--- config.mk ---
export PLATFORM = asap7
export DESIGN_NAME = clk_div_multi
export DESIGN_NICKNAME = d
export VERILOG_FILES = /design/src/rtl/clk_div_pkg.sv /design/src/rtl/clk_div_ch.sv /design/src/rtl/clk_div_multi.sv
export SDC_FILE = /design/constraint.sdc
export NUM_CORES = 1
export LEC_CHECK = 0
export BUFFER_PORTS_ARGS = -buffer_cell BUFx2_ASAP7_75t_R
export CAP_MARGIN = 0
export CORE_ASPECT_RATIO = 1.4
export CORE_MARGIN = 1.2
export CORE_UTILIZATION = 40
export CORNER = BC
export CTS_CLUSTER_SIZE = 24
export DETAILED_ROUTE_END_ITERATION = 6
export SYNTH_ARGS = -nofsm -noshare
export SYNTH_HDL_FRONTEND = slang
export SYNTH_HIERARCHICAL = 1
export SYNTH_MINIMUM_KEEP_SIZE = 0
export SYNTH_SLANG_ARGS = --single-unit
--- constraint.sdc ---
# times in ps, capacitances in fF
create_clock -name clk_in1 -period 710 [get_ports clk_in1]
set_clock_uncertainty 5 [all_clocks]
set_input_delay 35.5 -clock clk_in1 [delete_from_list [all_inputs] [get_ports clk_in1]]
set_output_delay 35.5 -clock clk_in1 [all_outputs]
set_load 2 [all_outputs]
--- src/rtl/clk_div_pkg.sv ---
// clk_div_pkg: shared types and constants for the multi-channel clock divider.
//   ch_state_e  - per-channel state (off, running, running with a pending divisor)
//   DefCntW     - default divisor/counter width
//   DefRstDiv   - default divisor loaded at reset
//   clamp_div() - maps divisors 0 and 1 onto the minimum legal divisor of 2
package clk_div_pkg;

  typedef enum logic [1:0] {
    StOff  = 2'd0,
    StRun  = 2'd1,
    StPend = 2'd2
  } ch_state_e;

  localparam int unsigned DefCntW   = 16;
  localparam int unsigned DefRstDiv = 2;
  localparam int unsigned MinDiv    = 2;

  function automatic logic [31:0] clamp_div(input logic [31:0] div);
    return (div < 32'(MinDiv)) ? 32'(MinDiv) : div;
  endfunction

endpackage

--- src/rtl/clk_div_ch.sv ---
// clk_div_ch: one divider channel with a shadow divisor register.
// Ports:
//   i_clk    - clock (rising edge)
//   i_reset  - synchronous active-high reset
//   i_en     - run enable
//   i_sync   - restart the period at cnt=0 (tie low when phase alignment is unused)
//   i_load   - accepted divisor load for this channel (already handshaked)
//   i_div    - requested divisor, clamped to >= 2 here
//   o_clk    - registered divided clock
//   o_tick   - registered pulse in the last cycle of each period
//   o_pend   - a loaded divisor is waiting for the current period to end
module clk_div_ch
  import clk_div_pkg::*;
#(
  parameter int unsigned CNT_W   = DefCntW,
  parameter int unsigned RST_DIV = DefRstDiv
) (
  input  logic             i_clk,
  input  logic             i_reset,
  input  logic             i_en,
  input  logic             i_sync,
  input  logic             i_load,
  input  logic [CNT_W-1:0] i_div,
  output logic             o_clk,
  output logic             o_tick,
  output logic             o_pend
);

  ch_state_e        r_state, w_state_nxt;
  logic [CNT_W-1:0] r_cnt, w_cnt_nxt;
  logic [CNT_W-1:0] r_div, w_div_nxt;
  logic [CNT_W-1:0] r_shadow, w_shadow_nxt;
  logic             r_clk, w_clk_nxt;
  logic             r_tick, w_tick_nxt;

  logic [CNT_W-1:0] w_div_req;
  logic [CNT_W-1:0] w_div_flush;
  logic             w_wrap;
  logic [CNT_W:0]   w_half;
  logic             w_run_nxt;

  assign w_div_req   = CNT_W'(clamp_div(32'(i_div)));
  // Divisor in force once any pending value has been folded in.
  assign w_div_flush = (r_state == StPend) ? r_shadow : r_div;
  assign w_wrap      = (r_cnt == r_div - 1'b1);

  always_comb begin
    w_state_nxt  = r_state;
    w_cnt_nxt    = r_cnt;
    w_div_nxt    = r_div;
    w_shadow_nxt = r_shadow;
    unique case (r_state)
      StOff: begin
        w_cnt_nxt = '0;
        if (i_load) w_div_nxt = w_div_req;
        if (i_en) w_state_nxt = StRun;
      end
      StRun, StPend: begin
        if (!i_en || i_sync) begin
          // Disable and sync both restart cleanly and apply any pending divisor now.
          w_state_nxt  = i_en ? StRun : StOff;
          w_cnt_nxt    = '0;
          w_div_nxt    = i_load ? w_div_req : w_div_flush;
          w_shadow_nxt = '0;
        end else begin
          if (w_wrap) begin
            w_cnt_nxt = '0;
            if (r_state == StPend) begin
              w_div_nxt    = r_shadow;
              w_shadow_nxt = '0;
              w_state_nxt  = StRun;
            end
          end else begin
            w_cnt_nxt = r_cnt + 1'b1;
          end
          // A load landing on a wrap still lets the fresh period use the old divisor.
          if (i_load) begin
            w_shadow_nxt = w_div_req;
            w_state_nxt  = StPend;
          end
        end
      end
      default: w_state_nxt = StOff;
    endcase

    w_run_nxt  = (w_state_nxt != StOff);
    w_half     = ({1'b0, w_div_nxt} + 1'b1) >> 1;
    w_clk_nxt  = w_run_nxt && ({1'b0, w_cnt_nxt} < w_half);
    w_tick_nxt = w_run_nxt && !i_sync && (w_cnt_nxt == w_div_nxt - 1'b1);
  end

  always_ff @(posedge i_clk) begin
    if (i_reset) begin
      r_state  <= StOff;
      r_cnt    <= '0;
      r_div    <= CNT_W'(RST_DIV);
      r_shadow <= '0;
      r_clk    <= 1'b0;
      r_tick   <= 1'b0;
    end else begin
      r_state  <= w_state_nxt;
      r_cnt    <= w_cnt_nxt;
      r_div    <= w_div_nxt;
      r_shadow <= w_shadow_nxt;
      r_clk    <= w_clk_nxt;
      r_tick   <= w_tick_nxt;
    end
  end

  assign o_clk  = r_clk;
  assign o_tick = r_tick;
  assign o_pend = (r_state == StPend);

endmodule

--- src/rtl/clk_div_multi.sv ---
// clk_div_multi: NUM_CH independent programmable clock dividers sharing one config port.
// Optional feature macro: CLK_DIV_MULTI_SYNC_EN adds the 'sync' input for phase alignment.
// Ports:
//   clk_in1   - sole clock
//   reset     - synchronous active-high reset
//   ch_en     - per-channel run enable
//   sync      - (CLK_DIV_MULTI_SYNC_EN only) restart every running channel at cnt=0
//   cfg_valid - divisor load request
//   cfg_ready - addressed channel can take a load (low only while it has one pending)
//   cfg_ch    - target channel; out-of-range indices are accepted and dropped
//   cfg_div   - requested divisor (0 and 1 behave as 2)
//   clk_out   - registered divided clocks
//   tick      - registered end-of-period pulses
//   pend      - per-channel pending-divisor flags
module clk_div_multi
  import clk_div_pkg::*;
#(
  parameter  int unsigned NUM_CH  = 4,
  parameter  int unsigned CNT_W   = DefCntW,
  parameter  int unsigned RST_DIV = DefRstDiv,
  localparam int unsigned ChW     = (NUM_CH > 1) ? $clog2(NUM_CH) : 1
) (
  input  logic              clk_in1,
  input  logic              reset,
  input  logic [NUM_CH-1:0] ch_en,
`ifdef CLK_DIV_MULTI_SYNC_EN
  input  logic              sync,
`endif
  input  logic              cfg_valid,
  output logic              cfg_ready,
  input  logic [ChW-1:0]    cfg_ch,
  input  logic [CNT_W-1:0]  cfg_div,
  output logic [NUM_CH-1:0] clk_out,
  output logic [NUM_CH-1:0] tick,
  output logic [NUM_CH-1:0] pend
);

  logic w_sync;
`ifdef CLK_DIV_MULTI_SYNC_EN
  assign w_sync = sync;
`else
  assign w_sync = 1'b0;
`endif

  // Indices with no channel behind them leave ready high so the request drains.
  always_comb begin
    cfg_ready = 1'b1;
    for (int unsigned i = 0; i < NUM_CH; i++) begin
      if (cfg_ch == ChW'(i)) cfg_ready = !pend[i];
    end
  end

  for (genvar g = 0; g < NUM_CH; g++) begin : g_ch
    logic w_load;
    assign w_load = cfg_valid && cfg_ready && (cfg_ch == ChW'(g));

    clk_div_ch #(
      .CNT_W  (CNT_W),
      .RST_DIV(RST_DIV)
    ) u_ch (
      .i_clk  (clk_in1),
      .i_reset(reset),
      .i_en   (ch_en[g]),
      .i_sync (w_sync),
      .i_load (w_load),
      .i_div  (cfg_div),
      .o_clk  (clk_out[g]),
      .o_tick (tick[g]),
      .o_pend (pend[g])
    );
  end

endmodule

==> metrics.txt, run 1 <==
status=finished, final reports clean; maximum vdd drop=around 2.5 mV; flops & latches, synth=around 210; Crit path required time=762 ps; Core ar.=about 870 um^2; Remaining DRCs=0; Max Freq=between 1500 and 2000 MHz; Setup CP Type=reg2reg; mapped cell area=about 350 um^2; drt pass-1 iters=5; post-synthesis simple-gate area fraction=0.346; Hold Path End=g_ch[3].u_ch/r_shadow[4]; remaining global-route overflow=0; GR peak layer=M3; CP Max Fanout=15; row cnt=about 130; sequential element share of the synthesized area=0.172; largest net degree at the start of global routing=51; hold path start=cfg_div[4]; global routing usage on M2=0.205; initial DRC count=around 700; Slew headroom=0.468; Tmin final=just over 600 ps; R2R setup slack=99 ps; top cells by area, synth=DFFHQNx1, XNOR2x2, AO21x1; fraction of layout instances using a drive strength above 1=0.346; main combinational cell family by area after synthesis=simple AND/OR/NAND/NOR gates; global-route wire length before repair=around 14,000 um; DR vias=about 28,000; Synth cell types=55; period utilization=0.860; clock group share of total power=0.279; Pint=a little over 0.0009 W; wire per inst=between 2 and 3 um; final antenna-violating net count=0; Worst Setup End Kind=flip-flop; area of the multi-input gates=264 um^2; post-synth top area share=0.172; clock buffer count from CTS=14; FFs w/ async S/R, synth=0; Post-Layout Cell Count=3,101; final count of pins violating max slew=0; worst reg2reg path startpoint=g_ch[3].u_ch/r_state[1]; Mean Syn Cell Area=between 0.1 and 0.15 um^2; worst-skew pair later-pin latency=67 ps; part of the power in registers=0.338; Comb power frac=0.383; drt via density=9.03; CP startpoint kind=flip-flop; Post-DP HPWL=6920 um; CP startpoint=g_ch[3].u_ch/r_state[1]; Hold Crit Depth=3; CTS tree=done; Worst-Margin Slew=approximately 170 ps; Reg clk slew, reported paths=about 14 ps; Chip Height=roughly 38 um; Final Hold Fails=0; switching part of the total=0.348; ys flop type=DFFHQNx1; Num Clock Sinks=about 210; setup violators final=0; initial core utilization=0.405; Syn Inst Count=approximately 3,000; RSZ-0062 raised after global routing=no; static leakage=between 200 and 250 nW; CTS Buffer Depth=3; sw power=approximately 0.00049 W; Storage cell area=slightly above 60 um^2; DRT Wirelength=approximately 9000 um; Pwr Density=between 4000 and 5000 nW/um^2; Worst Hold Class=in2reg; Layout area overhead=-0.586%; Die ar.=~1000 um^2; H-tree Lvls=1; post-synthesis xor/xnor area fraction=0.0905; Reg2Reg Depth=21; clk root buf=BUFx8; placed instance count=roughly 3,100; Adder-Cell Fraction of Synth Area=0.00409; max cap viols=0; Ports=38; GRT Util Overall=0.101; YS warnings=36; setup TNS=0 ps; Final Wtd Congestion=approximately 0.58; Design Area, Final=~350 um^2; M3 usage=0.246; Die Span X=around 28 um; GR Util M4=0.00691; Final #Nets=2,862; area post-placement=roughly 350 um^2; area leader, netlist=DFFHQNx1; final-layout fill cell count=approximately 4,200; post-synthesis compound-gate area fraction=0.307; worst r2r dst=g_ch[3].u_ch/o_clk; CP arrival=663 ps; Buffers on Ports=37; number of global-route vias before repair=about 25,000; n_diodes=0; synth cell count leaders=DFFHQNx1, AO21x1, AND3x1, INVx1, NOR2x1; most frequent cell after synthesis=DFFHQNx1
## what timing repair did
| item | in CTS | in global routing |
|---|---|---|
| hold buffers | 3 | 0 |
| endpoints found under the hold margin | 3 | 0 |
| setup buffers | 0 | 0 |
| resized for setup | 0 | 0 |
## cells in the final DEF, fill, tap and decap left out, types with 57 or more instances in the layout
cell,n
XNOR2x2,143
OR2x2,57
AND4x1,87
AND3x1,186
DFFHQNx1,208
NAND2x1,176
OA22x2,59
NOR2x1,186
OR3x1,148
OA21x2,158
OR4x1,62
AND2x2,180
INVx1,186
OAI21x1,65
OA211x2,109
AO21x1,205
## per-layer routing
metal / wire length, um / share of wire / up-vias
M1: - / - / 10600
M2: 3120 / 0.35 / 15656
M3: 5120 / 0.57 / 1592
M4: 575 / 0.064 / 132
M5: 168 / 0.019 / 8
M6: 8 / 0.00088 / 8
M7: 47 / 0.0052 / -
## metrics by stage
step,setup slack (ps),util,hold WS [ps],power [W]
3_3_place_gp,108,0.396,42.5,0.00102
6_report,99.3,0.402,9.34,0.00141
4_1_cts,105,0.402,6.19,0.00141
3_5_place_dp,102,0.396,42.5,0.00103
5_1_grt,82.8,0.402,7.26,0.00145
2_1_floorplan,85.9,-,41.4,0.000988
## cell families after synthesis
| kind of cell | count (synthesis) |
|---|---|
| simple gates | 1261 |
| fa+ha+maj | 11 |
| buf+inv | 415 |
| flops | 208 |
| other cells | 1 |
| compound gates | 887 |
| xor+xnor | 199 |
## worst max-delay path by stage
| stage | to | slack, ps | cells past startpoint |
|---|---|---|---|
| global placement | g_ch[3].u_ch/o_clk | 108 | 21 |
| detailed placement | g_ch[3].u_ch/o_clk | 102 | 21 |
| global route | g_ch[3].u_ch/o_clk | 83 | 21 |
| floorplan | g_ch[3].u_ch/o_clk | 86 | 26 |
| finish | g_ch[3].u_ch/o_clk | 99 | 21 |
| CTS | g_ch[3].u_ch/o_clk | 105 | 21 |
## critical path, stage by stage (launching register included)
cell      delay (ps)
DFFHQNx1          70
INVx1             22
NAND2x1           11
INVx1             18
INVx1             11
AND4x2            28
INVx1             42
NAND2x1           24
AND2x2            32
OA22x2            25
NAND2x1           10
AOI21x1            8
AO21x1            36
OR5x1             49
OR5x1             43
OR3x1             30
OR2x6             22
OR3x2             29
XOR2x2            27
OA22x2            16
OA211x2           18
OA21x2            15
## layout make-up
class	instances	area share
tap	258	0.0214
tie	9	0.00112
sequential	208	0.173
inverter	187	0.0233
timing repair buffer	59	0.0131
multi-input combinational	2358	0.752
clock buffer	20	0.0156
clock inverter	2	0.000415
## registers in the layout, summed over array words and instances (netlist names)
| name | count |
|---|---|
| g_ch.u_ch/r_div | 64 |
| g_ch.u_ch/o_clk | 4 |
| g_ch.u_ch/o_tick | 4 |
| g_ch.u_ch/r_shadow | 64 |
| g_ch.u_ch/r_state | 8 |
| g_ch.u_ch/r_cnt | 64 |
## power by group through the flow
stage | Sequential [W] | Combinational, W | Clock [W]
2_1_floorplan | 0.000479 | 0.000509 | 0
3_3_place_gp | 0.000492 | 0.000531 | 0
3_5_place_dp | 0.000492 | 0.000536 | 0
4_1_cts | 0.000478 | 0.000538 | 0.000396
5_1_grt | 0.000478 | 0.000560 | 0.000409
6_report | 0.000477 | 0.000541 | 0.000394
Power figures use the tool's default switching activity.
==> run 2: changes to the inputs <==
==> constraint.sdc (replaced) <==
# times in ps, capacitances in fF
create_clock -name clk_in1 -period 500 [get_ports clk_in1]
set_clock_uncertainty 5 [all_clocks]
set_input_delay 25 -clock clk_in1 [delete_from_list [all_inputs] [get_ports clk_in1]]
set_output_delay 25 -clock clk_in1 [all_outputs]
set_load 2 [all_outputs]
==> metrics.txt, run 2 (synthesis gave the netlist of run 1 again) <==
status=finished, final reports clean; remaining global-route overflow=0 (unchanged); total chip power=0.00209 W (+48%); Pwr Density=5630 nW/um^2 (+40%); DR vias=28,901 (+3.2%); Worst Setup End Kind=flip-flop; Layout area overhead=4.97%; max cap viols=0 (unchanged); maximum vdd drop=2.48 mV (-0.93%); Design Area, Final=371 um^2 (+5.6%); CTS Buffer Depth=3 (unchanged); Max Freq=2030 MHz (+24%); drt pass-1 iters=7 (+2); CP startpoint kind=flip-flop; setup TNS=0 ps (unchanged); Top Registers=g_ch.u_ch/r_cnt: 64 flops, g_ch.u_ch/r_div: 64 flops, g_ch.u_ch/r_shadow: 64 flops; clock buffer count from CTS=14 (unchanged); largest net degree at the start of global routing=37 (-27%); static leakage=264 nW (+11%); CP Max Fanout=11 (-4); wire per inst=2.84 um (-2.7%); Remaining DRCs=0 (unchanged); Ports=38 (unchanged); number of global-route vias before repair=26,563 (+4.6%); area post-placement=365 um^2 (+5.6%); period utilization=0.987 (+0.127); Die ar.=1030 um^2 (unchanged); Worst-Margin Slew=158 ps (-12.4 ps); Post-CTS Setup Repair Bufs=0 (unchanged); Num Clock Sinks=208 (unchanged); Final Core Density=0.425 (+0.0225); Tmin final=494 ps (-117 ps); final hold slack=5.45 ps (-3.89 ps); fraction of layout instances using a drive strength above 1=0.398 (+0.0512); GRT Util Overall=0.105 (+0.00420); H-tree Lvls=1 (unchanged); Comb power frac=0.412 (+0.029); Post-DP HPWL=7420 um (+7.2%); clock group share of total power=0.270 (-0.009); DRT Wirelength=9410 um (+4.0%); Pint=0.00137 W (+49%); Chip Height=37.6 um (unchanged); RSZ-0062 raised after global routing=no; worst-skew pair later-pin latency=67 ps (about the same); commonest non-fill, non-tap cell in the layout=BUFx3; CP arrival=548 ps (-115 ps); global-route wire length before repair=14,200 um (+3.7%); Setup CP Type=reg2reg; CTS tree=done; most frequent cells in the layout=BUFx3, DFFHQNx1, AO21x1; n_diodes=0 (unchanged); final count of pins violating max slew=0 (unchanged); final antenna-violating net count=0 (unchanged); row cnt=129 (unchanged); initial core utilization=0.405 (unchanged); drt via density=8.72 (-3.4%); Reg clk slew, reported paths=18 ps (+3 ps); setup violators final=0 (unchanged); clk root buf=BUFx8; part of the power in registers=0.318 (-0.020); initial DRC count=669 (-4.8%); Final #Nets=3,073 (+7.4%); switching part of the total=0.344 (-0.00382); Worst Hold Class=in2reg; Final Wtd Congestion=0.616 (+5.7%); Final Hold Fails=0 (unchanged); Crit path required time=555 ps (-208 ps); Hold Crit Depth=3 (unchanged); Reg2Reg Depth=15 (-29%); Slew headroom=0.507 (+0.0388); sw power=0.000719 W (+46%); Buffers on Ports=37 (unchanged); Core ar.=873 um^2 (unchanged); Die Span X=27.5 um (unchanged)
[run 2: power groups by stage]
stage	Clock, W	Combinational [W]	Sequential, W
4_1_cts	0.000570	0.000855	0.000664
3_5_place_dp	0	0.000851	0.000684
2_1_floorplan	0	0.000725	0.000681
3_3_place_gp	0	0.000844	0.000684
6_report	0.000565	0.000860	0.000663
5_1_grt	0.000586	0.000888	0.000664
[run 2: stage by stage]
| stage | worst slack (ps) | std cells |
|---|---|---|
| 6_report | 6.50 | 3313 |
| 5_1_grt | 1.17 | 3313 |
| 4_1_cts | 10.6 | 3313 |
| 3_5_place_dp | 7.93 | 3285 |
| 3_3_place_gp | 11.2 | 3285 |
| 2_1_floorplan | -17.9 | 2990 |
[run 2: path summary, 6_finish.rpt]
path / start / to / slack, ps
min reg2reg: g_ch[2].u_ch/r_shadow[14] / g_ch[2].u_ch/r_shadow[14] / 43
max reg2reg: g_ch[2].u_ch/r_div[2] / g_ch[2].u_ch/o_clk / 6
min: cfg_div[5] / g_ch[3].u_ch/r_shadow[5] / 5
max: g_ch[2].u_ch/r_div[2] / g_ch[2].u_ch/o_clk / 6
[run 2: area by class of cell]
type                    instances  area, um^2
inverters                     187        8.46
flip-flops and latches        208        60.7
clock buffers                  20        5.47
repair buffers                270        23.3
tie cells                       9       0.394
well taps                     258        7.52
fillers                      4377         502
clock inverters                 3       0.306
multi-input cells            2358         265
[run 2: per-layer routing]
metal  GRT usage  vias to the layer above  wire [um]
M1             -                    11026          -
M2         0.210                    16194       3220
M3         0.254                     1516       5300
M4       0.00864                      165        560
M5        0.0268                        0        320
M6             0                        0          0
M7             0                        -          0
[run 2: worst max-delay path, stage by stage (launching register included)]
cell and delay, ps:
DFFHQNx1 50, AND5x2 32, BUFx3 22, AND4x1 17
OR3x1 21, OR5x1 36, OR3x2 40, AND4x2 23
OR3x2 25, OR5x1 38, OR4x1 49, OR5x1 43
OA211x2 32, NAND3x1 13, AO21x1 13, OA211x2 19
[run 2: what timing repair did]
item,CTS,global route
hold buffers,5,0
setup endpoints to repair,0,1
hold endpoints to repair,23,0
gates resized for setup,0,1
